File: config.mk
export PLATFORM = ihp-sg13g2
export DESIGN_NAME = mem_arbiter
export DESIGN_NICKNAME = d
export VERILOG_FILES = /design/src/rtl/mem_arbiter.sv
export SDC_FILE = /design/constraint.sdc
export NUM_CORES = 1
export LEC_CHECK = 0
export BUFFER_PORTS_ARGS = -buffer_cell sg13g2_buf_2
export CAP_MARGIN = 20
export CORE_MARGIN = 30
export CORE_UTILIZATION = 46
export CTS_CLUSTER_SIZE = 4
export DETAILED_ROUTE_END_ITERATION = 7
export PLACE_DENSITY = 0.76
export SYNTH_ARGS = -nofsm -noshare
export SYNTH_HDL_FRONTEND = slang
export SYNTH_SLANG_ARGS = --single-unit
File: constraint.sdc
create_clock -name CLK -period 2.8 [get_ports CLK]
set_input_delay 0.14 -clock CLK [delete_from_list [all_inputs] [get_ports CLK]]
set_output_delay 0.14 -clock CLK [all_outputs]
set_load 0.03 [all_outputs]
File: src/rtl/mem_arbiter.sv
// Arbitrates instruction fetches and data accesses onto one RAM port (data first).
// Latency: IDLE -> DATA/INSTR -> RESP; hit pulses 2 cycles after sampling with an immediate ramready.
module mem_arbiter #(
  parameter logic [7:0] TIMEOUT = 8'd255
) (
  input  logic        CLK,
  input  logic        RST,
  input  logic        iREN,
  input  logic [31:0] iaddr,
  input  logic        dREN,
  input  logic        dWEN,
  input  logic [31:0] daddr,
  input  logic [31:0] dstore,
  output logic [31:0] iload,
  output logic        ihit,
  output logic [31:0] dload,
  output logic        dhit,
  output logic        ramREN,
  output logic        ramWEN,
  output logic [31:0] ramaddr,
  output logic [31:0] ramstore,
  input  logic [31:0] ramload,
  input  logic        ramready,
  output logic        err
);

  typedef enum logic [1:0] {
    IDLE  = 2'd0,
    DATA  = 2'd1,
    INSTR = 2'd2,
    RESP  = 2'd3
  } state_t;

  state_t      state_q, state_d;
  logic [7:0]  cnt_q, cnt_d;
  logic        err_q, err_d;
  logic [31:0] iload_q, iload_d;
  logic [31:0] dload_q, dload_d;
  logic [31:0] addr_q, addr_d;
  logic [31:0] store_q, store_d;
  logic        wr_q, wr_d;
  logic        rd_q, rd_d;
  logic        is_data_q, is_data_d;

  logic        done;
  logic [31:0] cap_val;

  always_ff @(posedge CLK or posedge RST) begin
    if (RST) begin
      state_q   <= IDLE;
      cnt_q     <= 8'd0;
      err_q     <= 1'b0;
      iload_q   <= 32'd0;
      dload_q   <= 32'd0;
      addr_q    <= 32'd0;
      store_q   <= 32'd0;
      wr_q      <= 1'b0;
      rd_q      <= 1'b0;
      is_data_q <= 1'b0;
    end else begin
      state_q   <= state_d;
      cnt_q     <= cnt_d;
      err_q     <= err_d;
      iload_q   <= iload_d;
      dload_q   <= dload_d;
      addr_q    <= addr_d;
      store_q   <= store_d;
      wr_q      <= wr_d;
      rd_q      <= rd_d;
      is_data_q <= is_data_d;
    end
  end

  always_comb begin
    state_d   = state_q;
    cnt_d     = cnt_q;
    err_d     = err_q;
    iload_d   = iload_q;
    dload_d   = dload_q;
    addr_d    = addr_q;
    store_d   = store_q;
    wr_d      = wr_q;
    rd_d      = rd_q;
    is_data_d = is_data_q;
    done      = 1'b0;
    cap_val   = 32'd0;

    case (state_q)
      IDLE: begin
        if (dREN || dWEN) begin
          state_d   = DATA;
          addr_d    = daddr;
          store_d   = dstore;
          // A simultaneous read and write resolves to the write.
          wr_d      = dWEN;
          rd_d      = dREN & ~dWEN;
          is_data_d = 1'b1;
          cnt_d     = 8'd0;
        end else if (iREN) begin
          state_d   = INSTR;
          addr_d    = iaddr;
          store_d   = 32'd0;
          wr_d      = 1'b0;
          rd_d      = 1'b1;
          is_data_d = 1'b0;
          cnt_d     = 8'd0;
        end
      end
      DATA, INSTR: begin
        if (ramready) begin
          done    = 1'b1;
          cap_val = ramload;
        end else if (cnt_q == TIMEOUT) begin
          // Give up on the RAM: complete with a zero word and flag it.
          done    = 1'b1;
          cap_val = 32'd0;
          err_d   = 1'b1;
        end else begin
          cnt_d = cnt_q + 8'd1;
        end
        if (done) begin
          state_d = RESP;
          if (state_q == INSTR) begin
            iload_d = cap_val;
          end else if (rd_q) begin
            dload_d = cap_val;
          end
        end
      end
      RESP: begin
        state_d = IDLE;
      end
      default: begin
        state_d = IDLE;
      end
    endcase
  end

  always_comb begin
    ramREN   = 1'b0;
    ramWEN   = 1'b0;
    ramaddr  = 32'd0;
    ramstore = 32'd0;
    if (state_q == DATA) begin
      ramREN   = rd_q;
      ramWEN   = wr_q;
      ramaddr  = addr_q;
      ramstore = store_q;
    end else if (state_q == INSTR) begin
      ramREN  = 1'b1;
      ramaddr = addr_q;
    end
  end

  assign ihit  = (state_q == RESP) && !is_data_q;
  assign dhit  = (state_q == RESP) && is_data_q;
  assign iload = iload_q;
  assign dload = dload_q;
  assign err   = err_q;

endmodule

==> results of run 1 <==
cell families (layout without fill, tap and decap cells):
group | after synthesis | in the layout
flops | 142 | 142
buf+inv | 89 | 496
xor+xnor | 1 | 1
compound gates | 114 | 114
simple gates | 204 | 204
mux | 66 | 66
registers in the layout, summed over array words and instances, names as in the netlist:
signal and flops:
store_q 32, wr_q 1, rd_q 1, state_q 2, is_data_q 1, dload 32, err 1, cnt_q 8
addr_q 32, iload 32
layer usage:
metal,vias to the layer above,global-route usage
Metal1,2961,-
Metal2,2649,0.213
Metal3,115,0.136
Metal4,0,0.000538
Metal5,-,0
final timing paths:
kind                                               to                   start  cells past startpoint  slack (ns)
max in group asynchronous       dload[15]$_DFFE_PP0P_                     RST                      6        1.89
worst max register to register  dload[26]$_DFFE_PP0P_  state_q[0]$_DFFE_PP0P_                      7        1.10
min in group asynchronous        iload[3]$_DFFE_PP0P_                     RST                      2        0.09
worst min-delay path            dload[20]$_DFFE_PP0P_             ramload[20]                      4        0.02
worst min register to register        err$_DFFE_PP0P_         err$_DFFE_PP0P_                      1        0.29
worst max-delay path                           ramREN  state_q[0]$_DFFE_PP0P_                      7        0.84
layout by cell type, fill, tap and decap left out, types with 6 or more instances in the layout:
cell	instances
dfrbpq_1	142
dlygate4sd3_1	54
a21oi_1	6
nand2_1	39
mux2_1	66
nand3b_1	6
buf_8	33
o21ai_1	6
buf_1	71
and2_1	67
nor2_1	69
buf_2	268
buf_16	16
a21o_1	65
a22oi_1	36
inv_1	54
metrics by stage:
stage	utilization	setup WS, ns
6_report	0.662	0.844
5_1_grt	0.662	0.617
4_1_cts	0.652	0.774
3_5_place_dp	0.565	1.07
3_3_place_gp	0.565	1.21
2_1_floorplan	-	0.0295
layout make-up:
type,instances,area (µm²),share of cell area
flip-flops and latches,142,6960,0.413
clock buffers,49,1500,0.0893
inverters,40,218,0.0129
repair buffers,393,3830,0.227
multi-input cells,385,4270,0.253
clock inverters,14,76.2,0.00452
where the power goes:
part	switching [µW]	total, µW	internal (µW)
clock	736	2440	1710
sequential	319	4360	4040
combinational	1950	3280	1330
worst max-delay path: cells and delay by family, from the launching register on:
family	cells	cell delay, ns
DFF	1	0.21
buffers and inverters	4	0.64
and+or+nand+nor	3	0.60
==> flow_summary.ini, run 1 <==
[detailed_routing]
metal4WireLength_um = 744
first_pass_iters = 4
wl_metal3_um = 14300
via_per_inst = 5.60
post_drt_wl_per_cell_um = 31.5
post-route-drc-count = 0
ant_nets = 0
num_vias = 5725
metal2_length_um = 17300
drt_wl_total_um = 32300
drtIter0Drc = 242
highest-signal-layer = Metal4

[setup_path]
path_common_cell = buf_1
critical_path_class = flop to output pin
max_stage_delay_ns = 0.28
cp_slowest_cell = nor2b_1
arrival_ns = 1.82
cp-start-kind = flop
endpoint_kind = output pin
cp_max_fo = 8
cp_cell_sequence = buf_1, nor2b_1, nand2_1, buf_1, buf_1, nand2_1, buf_2
critPathRequiredTime_ns = 2.66

[clock_network]
postCtsSetupRepairBufs = 0
cts_tree = done
cts_sinks = 142
clockBufferDepth = 3
holdBufCountCts = 39
numCtsBuffers = 49
cts_resized = 0
clkLatencyLatePin_ns = 0.38
htree_levels = 5
path_clk_slew_ns = 0.02
clock-root-buffer = buf_8

[floorplanning]
start_util = 0.468
die_area_um2 = 48800
num_tap_cells = 0
pin_count = 267
die_x_um = 221
rows = 42
core_area_um2 = 25500
die_h_um = 221

[timing]
timing.fmax_ghz = 0.511
min_period_over_period = 0.699
whs_ns = 0.0238
fin_worst_skew_ns = 0.0222
period_minus_slack_ns = 1.96
max_slew.worst_pin.slew_ns = 0.472
finalSetupTns_ns = 0
finalSetupViolations = 0
maxSlewViolCount = 0
rsz0062_at_grt = false
drv_fanout = 1
slew_headroom = 0.812
final_hold_viol_count = 0

[yosys]
synth_xor_area_frac = 0.00122
synth-main-ff-cell = dfrbpq_1
syn_area_per_cell_um2 = 19.3
ys_types = 27
yosysTopAreaCellShare = 0.584
synth_mux_area_frac = 0.101
synthesis.nets = 750
synth_compound_area_frac = 0.112
yosysSeqAreaShare = 0.584
ys_ff_latch = 142
yosys.area.top_type = dfrbpq_1
yosys.area_share.simple = 0.144
synth_comb_area_leader = simple AND/OR/NAND/NOR gates
synthTopCellsByArea = dfrbpq_1, mux2_1, a21o_1
synth_warnings = 1
synthTopCellsByCount = dfrbpq_1, nor2_1, and2_1
synth_area_um2 = 11900
syn_inst = 616
synth.most_common_cell = dfrbpq_1

[run_status]
outcome = complete, but fails checks
violations = max-fanout violations

[global_route]
gr-usage-all-layers = 0.0855
grt_max_degree = 17
grt_pass1_wl_um = 46200
overflow = 0
grt_pass1_vias = 5935
grt_antenna_before_repair = 0

[finish]
fillers = 1151
stdcell_area_um2 = 16800
final_nets = 1145
drive_gt1_frac = 0.314
diodes = 0
fin_cells = 1023
syn2layout_area_growth_pct = 41.5

[power_and_ir_drop]
ir_drop_v = 0.00493
leakagePower_uw = 0.696
finalPower_uw = 10100
power_density_nw_per_um2 = 599

[run]
drv_cap = 0

[worst_hold_path]
min_path_type = input port to flop

[placed_design]
dp_hpwl_um = 24400
placed_cells = 906
postPlaceCellArea_um2 = 14400
gp_congestion = 0.590
io_buffers = 266
(Power assumes the default switching activity.)
==> run 2, diff against run 1 <==
ABC_AREA = 1   (was not set)
CORE_UTILIZATION = 52   (was 46)
PLACE_DENSITY = 0.8   (was 0.76)
clock period = 2 ns   (was 2.8 ns; I/O delays follow)
==> run 2 against run 1 <==
  * Non-clock buffer count is 81 higher
  * Synthesized area is 8.0% higher
  * Clock skew is 0.016 ns lower
  * Sequential share of layout area is 4.5 points lower
  * Clock power is 42% higher
  * Cell area is 12% higher
  * Critical path type is now input port to flop
  * Die area is 3.3% lower
  * Cell count is 29% higher
  * First-iteration DRC count is 130% higher
  * Register-to-register slack worse by 0.63 ns
  * Total power is 43% higher
  * Largest cell class unchanged
  * The run still ends with max-fanout violations unresolved
  * Core utilization is 12 points higher
==> flow_summary.ini, run 2 <==
[worst_hold_path]
min_path_type = input port to flop
whs_path_depth = 5
hold_path.startpoint = ramload[11]

[global_route]
grt_antenna_before_repair = 0
gr-usage-all-layers = 0.114
grt_pass1_wl_um = 60000
grt_max_degree = 17
overflow = 0
grt_pass1_vias = 7515

[finish]
diodes = 0
final_common_cell = buf_2
final_nets = 1444
syn2layout_area_growth_pct = 47.3
final_util = 0.778
drive_gt1_frac = 0.338
final_cell_mix = buf_2, nand2_1, dfrbpq_1

[floorplanning]
die_h_um = 217
start_util = 0.528
die_area_um2 = 47200
rows = 41
pin_count = 267
num_tap_cells = 0
core_area_um2 = 24300
die_x_um = 217

[setup_path]
cp_slowest_cell = dlygate4sd3_1
path_common_cell = buf_1
r2r_cells = 9
endpoint_kind = flop
max_stage_delay_ns = 0.42
cp_num_cells = 11
crit_start = dWEN
worstReg2RegStart = cnt_q[0]$_DFFE_PP0P_
cp-start-kind = input port
cp_cell_sequence = dlygate4sd3_1, buf_2, nor2_1, buf_1, buf_1, buf_1, buf_1, nand2b_1, o21ai_1, dlygate4sd3_1, o21ai_1
cp_max_fo = 8
cp_top_family = buffers and inverters
critical_path_class = input port to flop
critPathRequiredTime_ns = 2.24
path_buf_inv = 7
arrival_ns = 2.19

[power_and_ir_drop]
ir_drop_v = 0.0335
clkPwrFrac = 0.241
p_int_uw = 9720
switchingPower_uw = 4690
switching_share = 0.326
leakagePower_uw = 0.542
power_density_nw_per_um2 = 761
power_frac_seq = 0.424
comb_power_share = 0.335

[timing]
maxSlewViolCount = 0
setup_slack_ns = 0.0532
finalSetupTns_ns = 0
final_hold_viol_count = 0
max_slew.worst_pin.slew_ns = 0.303
rsz0062_at_grt = false
fin_worst_skew_ns = 0.00641
period_minus_slack_ns = 1.95
timing.fmax_ghz = 0.514
slew_headroom = 0.879
drv_fanout = 1
finalSetupViolations = 0
min_period_over_period = 0.973

[detailed_routing]
drtIter0Drc = 545
first_pass_iters = 5
drt_wl_total_um = 41300
post_drt_wl_per_cell_um = 31.2
num_vias = 7650
ant_nets = 0
via_per_inst = 5.79
post-route-drc-count = 0

[clock_network]
numCtsBuffers = 49
clockBufferDepth = 3
htree_levels = 5
cts_resized = 0
cts_sinks = 142
postCtsSetupRepairBufs = 0
cts_tree = done
path_clk_slew_ns = 0.03
holdBufCountCts = 118
clock-root-buffer = buf_8
clkLatencyLatePin_ns = 0.37

[yosys]
synth-main-ff-cell = dfrbpq_1
ys_ff_latch = 142
synth_warnings = 1
synthesis.nets = 969
synthTopCellsByCount = nand2_1, dfrbpq_1, nand2_2
ys_types = 19
synth_mux_area_frac = 0
yosys.area.top_type = dfrbpq_1
yosysSeqAreaShare = 0.541
synth_xor_area_frac = 0
syn_inst = 835
synth.most_common_cell = nand2_1
synth_area_um2 = 12900
synthTopCellsByArea = dfrbpq_1, nand2_2, nand2_1
syn_area_per_cell_um2 = 15.4
synth_comb_area_leader = simple AND/OR/NAND/NOR gates
yosys.area_share.simple = 0.313
synth_compound_area_frac = 0.0720
yosysTopAreaCellShare = 0.541

[placed_design]
dp_hpwl_um = 27300
io_buffers = 266
gp_congestion = 0.618
place_ws_ns = 0.496

[run]
drv_cap = 0

[run_status]
outcome = complete, but fails checks
violations = max-fanout violations
-- run 2: cell count changes in the layout (fill, tap and decap cells not counted), sizes merged, moves of 28 or more --
cell / change
nor2b: +45
a22oi: -36
o21ai: +93
dlygate4sd3: +64
nand2b: +28
nand2: +263
nor2: -32
a21o: -65
mux2: -66
and2: -67
inv: +41
-- run 2: power groups by stage --
stage	sequential, µW	clock (µW)	combinational, µW
after floorplan	6490	0	2470
after global placement	6050	0	4420
after detailed placement	6050	0	4520
after CTS	6060	3430	4710
after global routing	6180	3610	5170
final	6110	3470	4820
-- run 2: stage by stage --
stage,cell area [µm²],cells,total power (µW),hold slack (ns)
finish,18900,1322,14400,0.0106
global route,18900,1322,15000,0.00110
CTS,18900,1322,14200,0.000845
detailed placement,15400,1141,10600,0.274
global placement,15400,1141,10500,0.271
floorplan,12900,835,8960,0.203
-- run 2: logic make-up (layout without fill, tap and decap cells) --
| logic type | count (synthesis) | in the layout |
|---|---|---|
| buf+inv | 131 | 618 |
| compound gates | 102 | 102 |
| flops | 142 | 142 |
| simple gates | 460 | 460 |
-- run 2: routing by layer --
layer	track usage	routed length (µm)	vias up
Metal1	-	-	3655
Metal2	0.294	21600	3622
Metal3	0.166	17100	373
Metal4	0.0104	2640	0
Metal5	0	0	-
-- run 2: final timing paths --
kind | end | slack, ns
min | iload[11]$_DFFE_PP0P_ | 0.01
max in group asynchronous | addr_q[16]$_DFFE_PP0P_ | 0.90
min in group asynchronous | iload[17]$_DFFE_PP0P_ | 0.38
max reg2reg | iload[31]$_DFFE_PP0P_ | 0.47
min reg2reg | store_q[7]$_DFFE_PP0P_ | 0.29
max | addr_q[9]$_DFFE_PP0P_ | 0.05
-- run 2: tightest hold or removal path, cell delays in order --
cell and delay (ns):
buf_2 0.06, nand2_1 0.05, inv_1 0.05, nand2_1 0.05, nand2_2 0.04
-- run 2: final cells by class --
class,count,area (µm²)
Clock buffer,49,1500
Timing Repair Buffer,474,5000
Fill cell,886,5390
Sequential cell,142,6960
Inverter,81,443
Clock inverter,14,76.2
Multi-Input combinational cell,562,4950
==> run 3, diff against run 2 <==
--- a/config.mk
+++ b/config.mk
@@ -13,5 +13,5 @@
 export CTS_CLUSTER_SIZE = 4
 export DETAILED_ROUTE_END_ITERATION = 7
-export PLACE_DENSITY = 0.8
+export PLACE_DENSITY = 0.83
 export SYNTH_ARGS = -nofsm -noshare
 export SYNTH_HDL_FRONTEND = slang
==> constraint.sdc (replaced) <==
create_clock -name CLK -period 2 [get_ports CLK]
set_input_delay 0 -clock CLK [delete_from_list [all_inputs] [get_ports CLK]]
set_output_delay 0 -clock CLK [all_outputs]
set_load 0.03 [all_outputs]
==> run 3 against run 2 <==
  * The run still ends with max-fanout violations unresolved
  * Critical path depth is the same
  * Total power is 0.93% higher
  * Maximum frequency shrank 0.65%
==> flow_summary.ini, run 3 (synthesis gave the netlist of run 2 again) <==
[run_status]
outcome = complete, but fails checks
violations = max-fanout violations

[timing]
period_minus_slack_ns = 1.96
min_period_over_period = 0.980
fin_worst_skew_ns = 0.0127
final_hold_viol_count = 0
drv_fanout = 1
timing.fmax_ghz = 0.510
finalSetupViolations = 0
rsz0062_at_grt = false
max_slew.worst_pin.slew_ns = 0.339
finalSetupTns_ns = 0
whs_ns = 0.0726
slew_headroom = 0.865
maxSlewViolCount = 0

[setup_path]
arrival_ns = 2.20
rrSetupSlack_ns = 0.42
cp_slowest_cell = dlygate4sd3_1
cp-start-kind = input port
cp_cell_sequence = dlygate4sd3_1, buf_2, nor2_1, buf_1, buf_2, buf_1, buf_1, buf_2, o21ai_1, dlygate4sd3_1, o21ai_1
max_stage_delay_ns = 0.45
endpoint_kind = flop
cp_max_fo = 8
critPathRequiredTime_ns = 2.24
critical_path_class = input port to flop

[global_route]
grt_max_degree = 17
overflow = 0
grt_pass1_vias = 7847
grt_pass1_wl_um = 62900
grt_antenna_before_repair = 0
gr-usage-all-layers = 0.120

[placed_design]
io_buffers = 266
gp_congestion = 0.623
dp_hpwl_um = 27000

[detailed_routing]
ant_nets = 0
num_vias = 8202
drtIter0Drc = 829
drt_wl_total_um = 43900
first_pass_iters = 5
via_per_inst = 6.13
post-route-drc-count = 0
post_drt_wl_per_cell_um = 32.8

[finish]
final_cell_mix = buf_2, nand2_1, dfrbpq_1
diodes = 0
drive_gt1_frac = 0.335
final_nets = 1461
final_common_cell = buf_2
syn2layout_area_growth_pct = 49.3

[clock_network]
htree_levels = 5
clockBufferDepth = 3
clock-root-buffer = buf_8
path_clk_slew_ns = 0.03
cts_sinks = 142
cts_tree = done
postCtsSetupRepairBufs = 0
clkLatencyLatePin_ns = 0.38
numCtsBuffers = 49

[floorplanning]
die_x_um = 217
start_util = 0.528
die_h_um = 217
rows = 41
pin_count = 267
die_area_um2 = 47200
core_area_um2 = 24300
num_tap_cells = 0

[power_and_ir_drop]
power_density_nw_per_um2 = 757
leakagePower_uw = 0.545
ir_drop_v = 0.00813
finalPower_uw = 14500

[run]
drv_cap = 0

[worst_hold_path]
min_path_type = input port to flop
==> run 3: final timing paths <==
path                                      start                      end  cells after the start
hold reg to reg                 err$_DFFE_PP0P_          err$_DFFE_PP0P_                      1
hold / removal                             dREN   state_q[1]$_DFFE_PP0P_                      5
setup reg to reg           cnt_q[0]$_DFFE_PP0P_    dload[24]$_DFFE_PP0P_                      9
setup / recovery                           dWEN   addr_q[18]$_DFFE_PP0P_                     11
min in group asynchronous                   RST  store_q[21]$_DFFE_PP0P_                      3
max in group asynchronous                   RST  store_q[10]$_DFFE_PP0P_                      6
==> run 3: power by group <==
part	switching, µW	internal, µW
registers	512	5610
logic	3180	1760
clock network	1090	2390
total	4780	9760
==> run 3: final cells by class <==
cell class	count	area (µm²)
Fill cell	798	5130
Clock buffer	49	1500
Multi-Input combinational cell	562	4950
Timing Repair Buffer	491	5270
Clock inverter	14	76.2
Inverter	81	443
Sequential cell	142	6960
==> run 3: through the flow <==
stage           util  worst slack, ns  area, µm²  std cells
3_5_place_dp   0.635            0.444      15400       1143
4_1_cts        0.789            0.146      19200       1339
2_1_floorplan      -            0.555      12900        835
3_3_place_gp   0.635            0.536      15400       1143
5_1_grt        0.789         0.000735      19200       1339
6_report       0.789           0.0405      19200       1339
==> run 3: timing repair <==
item	4_1_cts	5_1_grt
hold buffers	133	0
gates resized for setup	0	2
hold endpoints to repair	134	0
endpoints found under the setup margin	0	5
==> run 3: worst max-delay path: cells and delay by family <==
kind / cells / cell delay, ns
buffers and inverters: 8 / 1.80
and+or+nand+nor: 1 / 0.18
AOI/OAI and AO/OA: 2 / 0.22
==> run 3: metal layers <==
layer,part of all wire,vias up,track usage,routed length [µm]
Metal1,-,3686,-,-
Metal2,0.48,3906,0.311,21300
Metal3,0.41,602,0.170,17900
Metal4,0.11,8,0.0149,4670
Metal5,0.00075,-,0,33
